$ cat src/rtl/seq_controller.sv
// Instruction-sequencing controller: fetches from a synchronous ROM, strobes each
// instruction to the datapath, resolves branches through a target LUT, stops on HALT or budget.
module seq_controller #(
  parameter int                 PC_W       = 8,
  parameter int                 INSTR_W    = 9,
  parameter int                 OPC_W      = 3,
  parameter logic [OPC_W-1:0]   HALT_OPC   = 3'b111,
  parameter logic [OPC_W-1:0]   BR_OPC     = 3'b110,
  parameter int                 LUT_DEPTH  = 16,
  parameter logic [PC_W-1:0]    START_ADDR = '0,
  parameter int                 MAX_CYCLES = 1024,
  parameter int                 CNT_W      = 16,
  localparam int                LUT_IDX_W  = $clog2(LUT_DEPTH)
) (
  input  logic                 clk,
  input  logic                 reset,
  input  logic                 start,
  output logic [PC_W-1:0]      instr_addr,
  input  logic [INSTR_W-1:0]   instr_data,
  output logic [INSTR_W-1:0]   instr_out,
  output logic                 exec_valid,
  input  logic                 branch_taken,
  input  logic                 lut_we,
  input  logic [LUT_IDX_W-1:0] lut_waddr,
  input  logic [PC_W-1:0]      lut_wdata,
  output logic                 busy,
  output logic                 done,
  output logic                 timeout,
  output logic [CNT_W-1:0]     cycle_count,
  output logic [CNT_W-1:0]     instr_count
);

  typedef enum logic [1:0] {IDLE, FETCH, EXEC, DONE} state_t;

  state_t               state_q, state_d;
  logic [PC_W-1:0]      pc_q;
  logic [CNT_W-1:0]     cycle_cnt_q, instr_cnt_q;
  logic                 timeout_q;
  logic [PC_W-1:0]      lut [LUT_DEPTH];

  logic [OPC_W-1:0]     opc;
  logic [LUT_IDX_W-1:0] idx;
  logic                 is_halt, br_take, running, launch, budget_hit;

  function automatic logic [CNT_W-1:0] sat_inc(input logic [CNT_W-1:0] v);
    return (&v) ? v : v + 1'b1;
  endfunction

  assign opc     = instr_data[INSTR_W-1 -: OPC_W];
  assign idx     = instr_data[LUT_IDX_W-1:0];
  assign is_halt = (state_q == EXEC) && (opc == HALT_OPC);
  assign br_take = (opc == BR_OPC) && branch_taken;
  assign running = (state_q == FETCH) || (state_q == EXEC);
  assign launch  = ((state_q == IDLE) || (state_q == DONE)) && start;
  // The cycle being spent now is the one that brings the count to the budget.
  assign budget_hit = running && ((32'(cycle_cnt_q) + 32'd1) >= 32'(MAX_CYCLES));

  // State register
  always_ff @(posedge clk or posedge reset) begin
    if (reset) state_q <= IDLE;
    else       state_q <= state_d;
  end

  // Next-state logic; HALT takes priority over budget expiry
  always_comb begin
    state_d = state_q;
    case (state_q)
      IDLE, DONE: if (start) state_d = FETCH;
      FETCH:      state_d = budget_hit ? DONE : EXEC;
      EXEC: begin
        if (is_halt || budget_hit) state_d = DONE;
        else                       state_d = FETCH;
      end
      default:    state_d = IDLE;
    endcase
  end

  // Outputs
  always_comb begin
    instr_addr  = pc_q;
    exec_valid  = (state_q == EXEC);
    instr_out   = (state_q == EXEC) ? instr_data : '0;
    busy        = running;
    done        = (state_q == DONE);
    timeout     = timeout_q;
    cycle_count = cycle_cnt_q;
    instr_count = instr_cnt_q;
  end

  // Program counter, run statistics and timeout flag
  always_ff @(posedge clk or posedge reset) begin
    if (reset) begin
      pc_q        <= '0;
      cycle_cnt_q <= '0;
      instr_cnt_q <= '0;
      timeout_q   <= 1'b0;
    end else if (launch) begin
      pc_q        <= START_ADDR;
      cycle_cnt_q <= '0;
      instr_cnt_q <= '0;
      timeout_q   <= 1'b0;
    end else if (running) begin
      cycle_cnt_q <= sat_inc(cycle_cnt_q);
      if (budget_hit && !is_halt) timeout_q <= 1'b1;
      if (state_q == EXEC) begin
        instr_cnt_q <= sat_inc(instr_cnt_q);
        if (!is_halt) pc_q <= br_take ? lut[idx] : pc_q + 1'b1;
      end
    end
  end

  // Target LUT: combinational read sees the pre-write contents on a same-cycle write
  always_ff @(posedge clk) begin
    if (lut_we) lut[lut_waddr] <= lut_wdata;
  end

endmodule

$ cat config.mk
export PLATFORM = ihp-sg13g2
export DESIGN_NAME = seq_controller
export DESIGN_NICKNAME = d
export VERILOG_FILES = /design/src/rtl/seq_controller.sv
export SDC_FILE = /design/constraint.sdc
export NUM_CORES = 1
export LEC_CHECK = 0
export BUFFER_PORTS_ARGS = -buffer_cell sg13g2_buf_1
export CAP_MARGIN = 5
export CORE_UTILIZATION = 25
export CTS_CLUSTER_DIAMETER = 120
export DETAILED_ROUTE_END_ITERATION = 10
export PLACE_DENSITY = 0.41
export SYNTH_ARGS = -nofsm -noshare
export SYNTH_HDL_FRONTEND = slang
export SYNTH_SLANG_ARGS = --single-unit
$ cat constraint.sdc
create_clock -name clk -period 2.27 [get_ports clk]
set_clock_uncertainty 0.05 [all_clocks]
set_input_delay 0.227 -clock clk [delete_from_list [all_inputs] [get_ports clk]]
set_output_delay 0.227 -clock clk [all_outputs]
set_load 0.03 [all_outputs]
# --- Word-level counts from Yosys, hierarchy flattened ---
# Memories as Yosys holds them, arrays and structs flattened.
# Index checks and enable logic that the tools add are counted.
totals:
  out_inout_bits: 53
  ramBits: 128
  wordCells: 62
  input_bits: 26
  ff_bits: 43
  n_memories: 1
memory_table:
  columns: ["name", "depth", "width", "read_ports", "rd_ports_with_merged_regs", "wr", "line_no", "source"]
  rows:
  - ["lut", 16, 8, 1, 0, 1, "39", "logic [PC_W-1:0] lut [LUT_DEPTH];"]
op_classes:
  n_addsub: 4
  mux: 22
  n_eq_ne: 9
  order_cmp: 1
  reduce_logical: 20
op_table:
  columns: ["operator", "n"]
  rows:
  - ["two-way mux 16 bit", 7]
  - ["two-way mux 8 bit", 5]
  - ["adder 16 x 1 -> 16 bit (second input constant)", 2]
  - ["AND reduction 16 bit", 2]
  - ["adder 16 x 1 -> 17 bit (second input constant)", 1]
  - [">= comparator 17 x 11 -> 1 bit (second input constant)", 1]
  - ["two-way mux 9 bit", 1]
  - ["adder 8 x 1 -> 8 bit (second input constant)", 1]
  - ["equality test 3 bit (second input constant)", 2]
  - ["two-way mux 1 bit", 6]
  - ["inequality test 2 bit (second input constant)", 3]
  - ["one-hot mux 2 bit (3 select lines)", 1]
  - ["AND reduction 3 bit", 2]
  - ["nonzero test 2 bit", 3]
  - ["logical AND 1 bit", 5]
  - ["equality test 2 bit (second input constant)", 2]
  - ["two-way mux 2 bit", 2]
  - ["AND reduction 2 bit", 2]
  - ["logical OR 1 bit", 3]
  - ["equality test 2 x 1 -> 1 bit (second input constant)", 1]
  - ["logical NOT 2 bit", 1]
  - ["inequality test 2 x 1 -> 1 bit (second input constant)", 1]
  - ["OR reduction 2 bit", 1]
  - ["logical NOT 1 bit", 1]

# --- Logic depth before layout (Yosys ltp) ---
# Gate-level depths: netlist of the first run.
depth:
  word_depth: 7
  mapped_depth: 8
  ltp_nobuf: 6

# --- Worst setup path after synthesis of the first run ---
# OpenSTA, ideal clock, no wires.
synth_timing:
  kind: "reg2reg"
  from: "register cycle_cnt_q[4] (netlist: cycle_count[4])"
  to: "register cycle_cnt_q[14] (netlist: cycle_count[14])"
  slack_ns: 0.862
  path_stages_with_launch: 8
  period_less_slack_ns: 1.408
  t_required_ns: 2.099
  t_arrival_ns: 1.237
  n_path_buf: 2
  path_cell_list: "dfrbpq_1 buf_8 nand3_1 nor4_2 and4_1 buf_8 and4_1 nor3_2"
synth_between:
  elab_chain_cells: 4
  elab_cells_between_ends: 7
  classes_between: "1 x add/sub; 1 x eq/ne; 3 x mux; 2 x reduce/logical"
synth_lines:
  columns: ["item", "line_no", "source"]
  rows:
  - ["start, declared", "37", "logic [CNT_W-1:0] cycle_cnt_q, instr_cnt_q;"]
  - ["start signal, assigned", "103", "cycle_cnt_q <= sat_inc(cycle_cnt_q);"]
  - ["adder 16 x 1 -> 16 bit", "46", "return (&v) ? v : v + 1'b1;"]
  - ["two-way mux 16 bit", "46", null]
  - ["two-way mux 16 bit", "102", "end else if (running) begin"]
  - ["two-way mux 16 bit", "97", "end else if (launch) begin"]
# Several ways; a longest one is shown, not always the timed one. The select of a mux whose other input is x is not followed.
# A chain may end at the register's enable or synchronous reset.

# --- Worst setup path in the final report of the first run ---
layout_timing:
  from: "register state_q[0]"
  to: "output port instr_out[4]"
layout_between:
  elab_chain_cells: 2
layout_lines:
  columns: ["item", "line_no", "source"]
  rows:
  - ["start, declared", "35", "state_t state_q, state_d;"]
  - ["start signal, assigned", "61", "else state_q <= state_d;"]
  - ["equality test 2 bit", "82", "instr_out = (state_q == EXEC) ? instr_data : '0;"]
  - ["two-way mux 9 bit", "82", null]
  - ["end, declared", "20", "output logic [INSTR_W-1:0] instr_out,"]
# No other way between the ends.

==> metrics, run 1 <==
RSZ-0062 raised after global routing false; core area ~61000 sq um; Max Cap Viol 0; pin count of the biggest net entering global routing 17; leak pwr 2740 nW; synth warn 1; RePlAce Congestion around 0.48; Worst-path clk slew 0.03 ns; Layout Area Growth over Synthesis 20.1%; # setup viols final 0; Cells after Synth ~700; initial antenna violation count 0; setup tns final 0 ns; clock tree from TritonCTS built; Finished Cell Area 18500 sq um; outcome finished with violations; GRT Util Overall 0.0531; DP Area 16800 sq um; Worst EP required 1.99 ns; worst rel slew slack 0.837; Netlist cell types 34; max-fanout violation count 1; Avg Inst Size Synth around 22 sq um; H-tree depth 5; register area 8380 sq um; root buffer cell buf_8; die height approximately 280 um; Initial DRC Count ~240; ratio of cells with drive above 1 in the final layout 0.0628; Metal2 Wirelength 16300 um; Worst Path Arrival 1.60 ns; register bit count reported by yosys approximately 170; dpl hpwl about 23000 um; Well Taps 0; first-pass GRT wire length 47200 um; Startpoint Class flop; site row count 65; Final Hold Fails 0; Top Ports 79; DR vias about 5600; final wirelength 32000 um; peak fanout along the critical path 8; I/O Buffers 78; clock sinks between 150 and 200; routed len/inst ~34 um; clock buffer count from CTS 49; Worst Tran Pin Value slightly above 0.4 ns; fin crit period 1.88 ns; DIE AREA 80000 sq um; worst skew pair latency 0.38 ns; initial core utilization 0.253; min-delay worst type in2reg; failing checks fanout limit; post-cts sizing count 0; sequential fraction of the synthesis area 0.545; Antenna Cells 0; drt pass-1 iters 4; final slew viol count 0; Max Fclk approximately 530 MHz; Tcrit/Tclk final 0.828; R2R Setup Slk 0.64 ns; Metal4 wire length 239 um; mapped cell area 15400 sq um; maximum VDD drop 0.00640 V; kind of end point of the critical path output pin; CP Class reg2out; post-route ant nets 0; Filler Cells Inserted 3968; CTS Buffer Depth 3; area occupied by multi-input gates approximately 6300 sq um; grt total ovfl 0; Via density 5.85; vias in the first global route 6035; Metal3 Wirelength 15500 um; power per cell area 521 nW/um^2; DR DRC count 0; Synth Flop Type dfrbpq_1; chip width ~280 um; Layout Nets between 900 and 1000
-- logic make-up (layout without fill, tap and decap cells) --
kind of cell | count (synthesis) | after routing | synth area share
and+or+nand+nor | 186 | 186 | 0.115
other | 1 | 128 | 0.000472
DFF | 171 | 171 | 0.545
xor gates and xnor gates | 12 | 12 | 0.0113
buffers and inverters | 84 | 229 | 0.0432
AOI/OAI and AO/OA | 48 | 48 | 0.0305
muxes | 181 | 181 | 0.254
-- power breakdown --
part	switching [mW]	internal, mW
registers	0.252	4.88
clock network	1.06	2.11
logic	0.675	0.634
-- what timing repair did --
item | in CTS | in global routing
hold endpoints to repair | 4 | 0
hold buffers | 4 | 0
setup buffers | 0 | 0
-- through the flow --
stage          power (mW)  instances   util  hold slack [ns]  worst slack, ns
2_1_floorplan        6.11        810      -            0.249            0.862
3_3_place_gp         6.51        891  0.277            0.249            0.591
3_5_place_dp         6.51        891  0.277            0.245            0.606
4_1_cts              9.72        955  0.304          0.00253            0.303
5_1_grt              10.0        955  0.304          0.00620            0.201
6_report             9.61        955  0.304           0.0278            0.390
-- state kept, by name, summed over array words and instances (netlist names) --
| name | flops |
|---|---|
| lut | 128 |
| cycle_count | 16 |
| instr_count | 16 |
| instr_addr | 8 |
| state_q | 2 |
| timeout | 1 |
-- per-layer routing --
layer,track usage,part of all wire
Metal4,0,0.0075
Metal5,0,0
Metal2,0.123,0.51
Metal3,0.0922,0.48
-- critical path: stages (launching register included) --
cell and delay [ns]:
dfrbpq_1 0.18, buf_1 0.15, nand2b_1 0.25, inv_1 0.19, buf_1 0.19, and2_1 0.12
buf_1 0.15
-- worst paths after layout --
path                                       startpoint                          end  depth (start not counted)
setup / recovery               state_q[0]$_DFFE_PP0P_                 instr_out[4]                          6
hold / removal                           lut_wdata[2]          lut[4][2]$_DFFE_PP_                          2
setup reg to reg               state_q[0]$_DFFE_PP0P_  cycle_count[14]$_DFFE_PP0P_                          7
hold reg to reg            cycle_count[3]$_DFFE_PP0P_   cycle_count[3]$_DFFE_PP0P_                          2
max in group asynchronous                       reset   instr_count[9]$_DFFE_PP0P_                          4
min in group asynchronous                       reset  cycle_count[12]$_DFFE_PP0P_                          2
-- cell type report --
| class | count | area share |
|---|---|---|
| Inverter | 16 | 0.00472 |
| Multi-Input combinational cell | 427 | 0.342 |
| Clock buffer | 49 | 0.0815 |
| Tie cell | 128 | 0.0503 |
| Timing Repair Buffer | 153 | 0.0637 |
| Sequential cell | 171 | 0.454 |
| Clock inverter | 11 | 0.00325 |
-- layout by cell type, fill, tap and decap left out, types with 2 or more instances in the layout --
master	n
and2_1	18
or2_1	5
nor2b_1	4
or3_1	2
xnor2_1	6
nand2_1	25
nand4_1	13
a21o_1	3
mux2_1	150
mux4_1	31
dfrbpq_1	171
nor3_1	15
buf_1	144
nand3b_1	8
buf_16	16
nand3_1	24
nor3_2	4
inv_1	27
a22oi_1	3
nor4_1	2
buf_2	3
and4_1	10
nand2b_1	8
tiehi	128
xor2_1	6
buf_8	34
or4_1	3
nor2_1	38
a21oi_1	19
a221oi_1	3
and3_1	5
o21ai_1	20
dlygate4sd3_1	4
-- cells in the mapped netlist (3+ instances only) --
| cell | count | share of area |
|---|---|---|
| nor2_1 | 38 | 0.018 |
| dfrbpq_1 | 171 | 0.55 |
| nand3_1 | 24 | 0.014 |
| and4_1 | 10 | 0.0094 |
| a21o_1 | 3 | 0.0025 |
| a22oi_1 | 3 | 0.0021 |
| o21ai_1 | 20 | 0.012 |
| nor3_1 | 15 | 0.0089 |
| buf_1 | 52 | 0.025 |
| and3_1 | 5 | 0.0041 |
| or2_1 | 5 | 0.0030 |
| buf_2 | 11 | 0.0065 |
| nor3_2 | 4 | 0.0043 |
| buf_8 | 3 | 0.0046 |
| nand4_1 | 13 | 0.0092 |
| nand2_1 | 25 | 0.012 |
| a21oi_1 | 19 | 0.011 |
| or4_1 | 3 | 0.0028 |
| mux4_1 | 31 | 0.077 |
| inv_1 | 16 | 0.0057 |
| mux2_1 | 150 | 0.18 |
| nand2b_1 | 8 | 0.0047 |
| xnor2_1 | 6 | 0.0057 |
| xor2_1 | 6 | 0.0057 |
| nand3b_1 | 8 | 0.0066 |
| a221oi_1 | 3 | 0.0028 |
| nor2b_1 | 4 | 0.0024 |
| and2_1 | 18 | 0.011 |
Power figures use the tool's default switching activity.
==> run 2: changes to the inputs <==
--- a/config.mk
+++ b/config.mk
@@ -10,7 +10,7 @@
 export CORE_UTILIZATION = 25
 export CTS_CLUSTER_DIAMETER = 120
 export DETAILED_ROUTE_END_ITERATION = 10
-export PLACE_DENSITY = 0.41
+export PLACE_DENSITY = 0.43
 export SYNTH_ARGS = -nofsm -noshare
 export SYNTH_HDL_FRONTEND = slang
 export SYNTH_SLANG_ARGS = --single-unit
==> constraint.sdc (replaced) <==
create_clock -name clk -period 1.54 [get_ports clk]
set_clock_uncertainty 0.05 [all_clocks]
set_input_delay 0.154 -clock clk [delete_from_list [all_inputs] [get_ports clk]]
set_output_delay 0.154 -clock clk [all_outputs]
set_load 0.03 [all_outputs]
==> run 2 against run 1 <==
Compared with the run above:
- the run still ends with fanout limit unresolved
- setup slack lost 0.24 ns
- critical path depth shrank 1
- via count grew 2.1%
- count of clock-buffer cells in the layout is the same
- critical path type unchanged
- largest cell class unchanged
- largest power group unchanged
==> metrics, run 2 (synthesis gave the netlist of run 1 again) <==
Filler Cells Inserted 3951; max reg flops 128; # setup viols final 0; die height roughly 280 um; Tcrit/Tclk final 0.905; Crit path depth 5; CTS Buffer Depth 3; worst rel slew slack 0.854; final wirelength around 32000 um; Worst Path Arrival 1.19 ns; worst skew pair latency 0.37 ns; Reg with most FFs lut; post-route ant nets 0; launch point of the worst path state_q[1]$_DFFE_PP0P_; Antenna Cells 0; Worst EP required 1.34 ns; CP bufs+invs 3; dpl hpwl around 25000 um; final slew viol count 0; Worst-path clk slew 0.03 ns; DIE AREA 80000 sq um; hold path depth 2; I/O Buffers just under 80; Final Hold Fails 0; outcome finished with violations; clock buffer count from CTS 49; Top Ports 79; most frequent cells in the layout dfrbpq_1, mux2_1, buf_1, tiehi, nor2_1; clock tree from TritonCTS built; Well Taps 0; core area just over 60000 sq um; r2r worst-path depth 6; pin count of the biggest net entering global routing 17; setup tns final 0 ns; clock sinks about 170; maximum VDD drop 0.0137 V; H-tree depth 5; chip width 283 um; highest metal used Metal4; Metal4 wire length 166 um; root buffer cell buf_8; fin crit period between 1 and 1.5 ns; Layout Area Growth over Synthesis 21.3%; Startpoint Class flop; GRT Util Overall 0.0538; failing checks fanout limit; critical path cell sequence nand2b_1 > inv_1 > buf_2 > and2_1 > buf_1; grt total ovfl 0; Via density between 5 and 6; drt pass-1 iters 4; first-pass GRT wire length a little under 50000 um; vias in the first global route between 6000 and 7000; Initial DRC Count about 200; ratio of cells with drive above 1 in the final layout 0.0813; slowest CP cell dfrbpq_1; Hold Crit Start lut_wdata[7]; kind of end point of the critical path output pin; CP top delay family buffers and inverters; max-fanout violation count 1; min-delay worst type in2reg; Metal2 Wirelength between 15000 and 20000 um; DR DRC count 0; crit-path max cell delay 0.23 ns; DR vias 5703; CP Class reg2out; RSZ-0062 raised after global routing false; Power Total between 10 and 15 mW; Metal3 Wirelength ~16000 um; initial core utilization 0.253; Finished Cell Area 18600 sq um; routed len/inst 33.1 um; site row count 65; initial antenna violation count 0; RePlAce Congestion approximately 0.48; commonest non-fill, non-tap cell in the layout dfrbpq_1; Worst Tran Pin Value 0.366 ns; Max Cap Viol 0; leak pwr 2730 nW; DP Area approximately 17000 sq um; Max Fclk 718 MHz; power per cell area 761 nW/um^2; Layout Nets about 1000; worst r2r src state_q[1]$_DFFE_PP0P_; peak fanout along the critical path 6
[run 2: cell count changes in the layout (fill, tap and decap cells not counted)]
cell,change
buf_2,+16
buf_1,-2
buf_4,+1
buf_8,+2
[run 2: what timing repair did]
action                     CTS  global route
resized for setup            1             1
hold endpoints to repair    12             0
hold buffers                 4             0
setup endpoints to repair    8             1
setup buffers                1             0
[run 2: worst reg2reg max path: cells and delay by family (launching register included)]
family | cells | stage delay [ns]
and+or+nand+nor | 3 | 0.31
buffers and inverters | 2 | 0.32
DFF | 1 | 0.23
AOI/OAI and AO/OA | 1 | 0.33
[run 2: stage by stage]
stage / util / setup slack (ns) / hold slack (ns) / cells
after global routing: 0.307 / 0.00459 / 0.00618 / 972
after global placement: 0.280 / 0.141 / 0.256 / 907
after floorplan: - / 0.132 / 0.249 / 810
final: 0.307 / 0.147 / 0.0207 / 972
after CTS: 0.307 / 0.0570 / 0.00153 / 972
after detailed placement: 0.280 / 0.121 / 0.256 / 907
[run 2: path summary, 6_finish.rpt]
kind                                                to  slack, ns
setup / recovery                          instr_out[5]       0.15
hold / removal                    lut[12][7]$_DFFE_PP_       0.02
setup reg to reg             instr_addr[1]$_DFFE_PP0P_       0.18
hold reg to reg             cycle_count[3]$_DFFE_PP0P_       0.26
max in group asynchronous    instr_addr[1]$_DFFE_PP0P_       0.99
min in group asynchronous  cycle_count[12]$_DFFE_PP0P_       0.03
[run 2: area by class of cell]
type	instances	area (sq um)	share of cell area
multi-input combinational	427	6320	0.339
sequential	171	8380	0.449
tie	128	929	0.0498
clock buffer	49	1500	0.0807
timing repair buffer	170	1370	0.0734
clock inverter	11	59.9	0.00321
inverter	16	87.1	0.00467
[run 2: where the power goes]
group	internal (mW)	switching, mW
sequential	7.20	0.366
combinational	0.980	1.03
clock	3.10	1.52
[run 2: routing by layer]
metal | global-route usage | vias up
Metal1 | - | 3048
Metal2 | 0.123 | 2621
Metal3 | 0.0948 | 34
Metal4 | 0.000268 | 0
Metal5 | 0 | -
==> run 3: changes to the inputs <==
--- a/config.mk
+++ b/config.mk
@@ -7,10 +7,11 @@
 export LEC_CHECK = 0
 export BUFFER_PORTS_ARGS = -buffer_cell sg13g2_buf_1
 export CAP_MARGIN = 5
-export CORE_UTILIZATION = 25
+export CORE_UTILIZATION = 53
 export CTS_CLUSTER_DIAMETER = 120
 export DETAILED_ROUTE_END_ITERATION = 10
-export PLACE_DENSITY = 0.43
+export PLACE_DENSITY = 0.79
+export SLEW_MARGIN = 0
 export SYNTH_ARGS = -nofsm -noshare
 export SYNTH_HDL_FRONTEND = slang
 export SYNTH_SLANG_ARGS = --single-unit
==> constraint.sdc (replaced) <==
create_clock -name clk -period 1.2 [get_ports clk]
set_clock_uncertainty 0.05 [all_clocks]
set_input_delay 0.12 -clock clk [delete_from_list [all_inputs] [get_ports clk]]
set_output_delay 0.12 -clock clk [all_outputs]
set_load 0.03 [all_outputs]
==> run 3 against run 2 <==
Compared with the run above:
- cell count up 6.3%
- register-to-register slack worse by 0.22 ns
- clock power up 27%
- critical path type is now reg2reg
- sequential cell count unchanged
- first-iteration DRC count up 79%
- critical path depth up 4
- sequential power up 29%
- non-clock buffer count up 59
- cell area up 5.9%
- critical endpoint is now cycle_count[5]$_DFFE_PP0P_
- utilization up 39 points
- sequential share of layout area down 2.4 points
- count of clock-buffer cells in the layout up 2
- the run ends with fanout limit, setup timing unresolved
==> metrics, run 3 (synthesis gave the netlist of run 1 again) <==
I/O Buffers 78; die height 205 um; ratio of cells with drive above 1 in the final layout 0.154; post-placement setup slack approximately 0.0033 ns; Metal2 Wirelength between 15000 and 20000 um; grt total ovfl 0; dpl hpwl 20600 um; Sw Pwr ~3.8 mW; Finished Cell Area 19700 sq um; most used cell, CP buf_8; worst rel slew slack 0.901; area occupied by multi-input gates 6400 sq um; clock tree from TritonCTS built; routed len/inst 28.3 um; critical path cell sequence buf_1 > xnor2_1 > buf_8 > buf_2 > nor2_2 > o21ai_1 > buf_8 > or3_1 > a21oi_1; RePlAce Congestion 0.483; RSZ-0062 raised after global routing true; Well Taps 0; leak pwr 697 nW; clock sinks 171; final wirelength 29300 um; Startpoint Class flop; Initial DRC Count 350; Antenna Cells 0; commonest non-fill, non-tap cell in the layout buf_1; final slew viol count 0; Filler Cells Inserted between 1000 and 1500; CTS Buffer Depth 3; vias in the first global route about 6400; Reg with most FFs lut; pin count of the biggest net entering global routing 17; fin crit period 1.24 ns; first-pass GRT wire length 44400 um; CP Class reg2reg; Final Hold Fails 0; DR DRC count 0; Worst Path Arrival 1.44 ns; failing checks fanout limit, setup timing; Top Ports 79; H-tree depth 5; max reg flops 128; clock buffer count from CTS a little under 50; Comb pwr share 0.173; Via density 5.97; outcome finished with violations; initial core utilization 0.544; GRT Util Overall 0.0915; slowest CP cell dfrbpq_2; Layout Nets 1048; chip width 205 um; Hold WS ~0.06 ns; root buffer cell buf_8; # setup viols final 16; sequential group share of total power 0.517; initial antenna violation count 0; Max Fclk just over 800 MHz; min-delay worst type in2reg; most frequent cells in the layout buf_1, dfrbpq_1, mux2_1, tiehi, buf_8; kind of end point of the critical path flop; Tcrit/Tclk final 1.03; launch point of the worst path state_q[0]$_DFFE_PP0P_; Cell Int Power 15.0 mW; drt pass-1 iters 4; core area around 28000 sq um; worst r2r src state_q[0]$_DFFE_PP0P_; DR vias a little over 6000; Max Cap Viol 0; Power Total 18.9 mW; Worst-path clk slew 0.03 ns; post-route ant nets 0; Hold Crit Start lut_wdata[4]; max-fanout violation count 1; peak fanout along the critical path 8; final worst setup slack -0.0407 ns; Metal4 wire length 780 um; Worst Tran Pin Value 0.249 ns; power per cell area 955 nW/um^2; DP Area 17500 sq um; site row count 44; maximum VDD drop 0.0100 V; switching part of the total 0.203; Layout Area Growth over Synthesis 28.5%; worst skew pair latency about 0.37 ns; DIE AREA 42100 sq um; crit-path max cell delay 0.19 ns; Metal3 Wirelength about 13000 um; register area 8400 sq um; Clk pwr share 0.311; Worst EP required 1.40 ns
run 3: cell count changes in the layout (fill, tap and decap cells not counted), moves of 5 or more:
cell | previous run | this run
buf_8 | 36 | 62
buf_1 | 142 | 160
dfrbpq_1 | 171 | 157
dfrbpq_2 | 0 | 14
buf_4 | 2 | 10
buf_2 | 19 | 26
nand2_1 | 25 | 18
nand2_2 | 0 | 7
and2_1 | 18 | 13
and2_2 | 0 | 5
run 3: worst paths after layout:
check	to	slack, ns	cells past startpoint
min in group asynchronous	cycle_count[7]$_DFFE_PP0P_	0.09	2
max in group asynchronous	instr_addr[7]$_DFFE_PP0P_	0.69	3
worst min-delay path	lut[15][4]$_DFFE_PP_	0.06	3
worst min register to register	cycle_count[2]$_DFFE_PP0P_	0.26	1
worst max register to register	cycle_count[5]$_DFFE_PP0P_	-0.04	9
worst max-delay path	cycle_count[5]$_DFFE_PP0P_	-0.04	9
run 3: cell type report:
class / instances / area share
multi-input cells: 427 / 0.324
flip-flops and latches: 171 / 0.426
tie cells: 128 / 0.0471
inverters: 16 / 0.00469
repair buffers: 229 / 0.118
clock inverters: 11 / 0.00303
clock buffers: 51 / 0.0769
run 3: worst max-delay path, delay by kind of cell (launching register included):
family / cells / cell delay [ns]
buffers and inverters: 4 / 0.38
XOR/XNOR: 1 / 0.13
AND/OR/NAND/NOR: 2 / 0.19
AO/OA/AOI/OAI: 2 / 0.18
flip-flops: 1 / 0.19
run 3: timing repair:
item / 4_1_cts / 5_1_grt
gates resized for setup: 49 / 32
endpoints found under the hold margin: 18 / 0
pin swaps: 5 / 20
hold buffers: 5 / 0
setup buffers: 10 / 15
setup endpoints to repair: 18 / 52
run 3: power by group through the flow:
stage	Sequential (mW)	Clock (mW)	Combinational (mW)
2_1_floorplan	9.72	0	1.85
5_1_grt	9.83	6.15	3.47
3_3_place_gp	9.73	0	2.63
6_report	9.74	5.86	3.25
4_1_cts	9.73	5.90	3.02
3_5_place_dp	9.77	0	2.67
run 3: through the flow:
step | setup TNS [ns] | utilization | instances
floorplan | -0.200 | - | 810
global placement | 0 | 0.619 | 941
detailed placement | 0 | 0.619 | 941
CTS | -0.247 | 0.689 | 1018
global route | -2.22 | 0.699 | 1033
finish | -0.378 | 0.699 | 1033
run 3: metal layers:
layer,track usage,part of all wire,vias up
Metal1,-,-,3183
Metal2,0.220,0.52,2838
Metal3,0.152,0.45,140
Metal4,0.000949,0.027,2
Metal5,0,0.00010,-
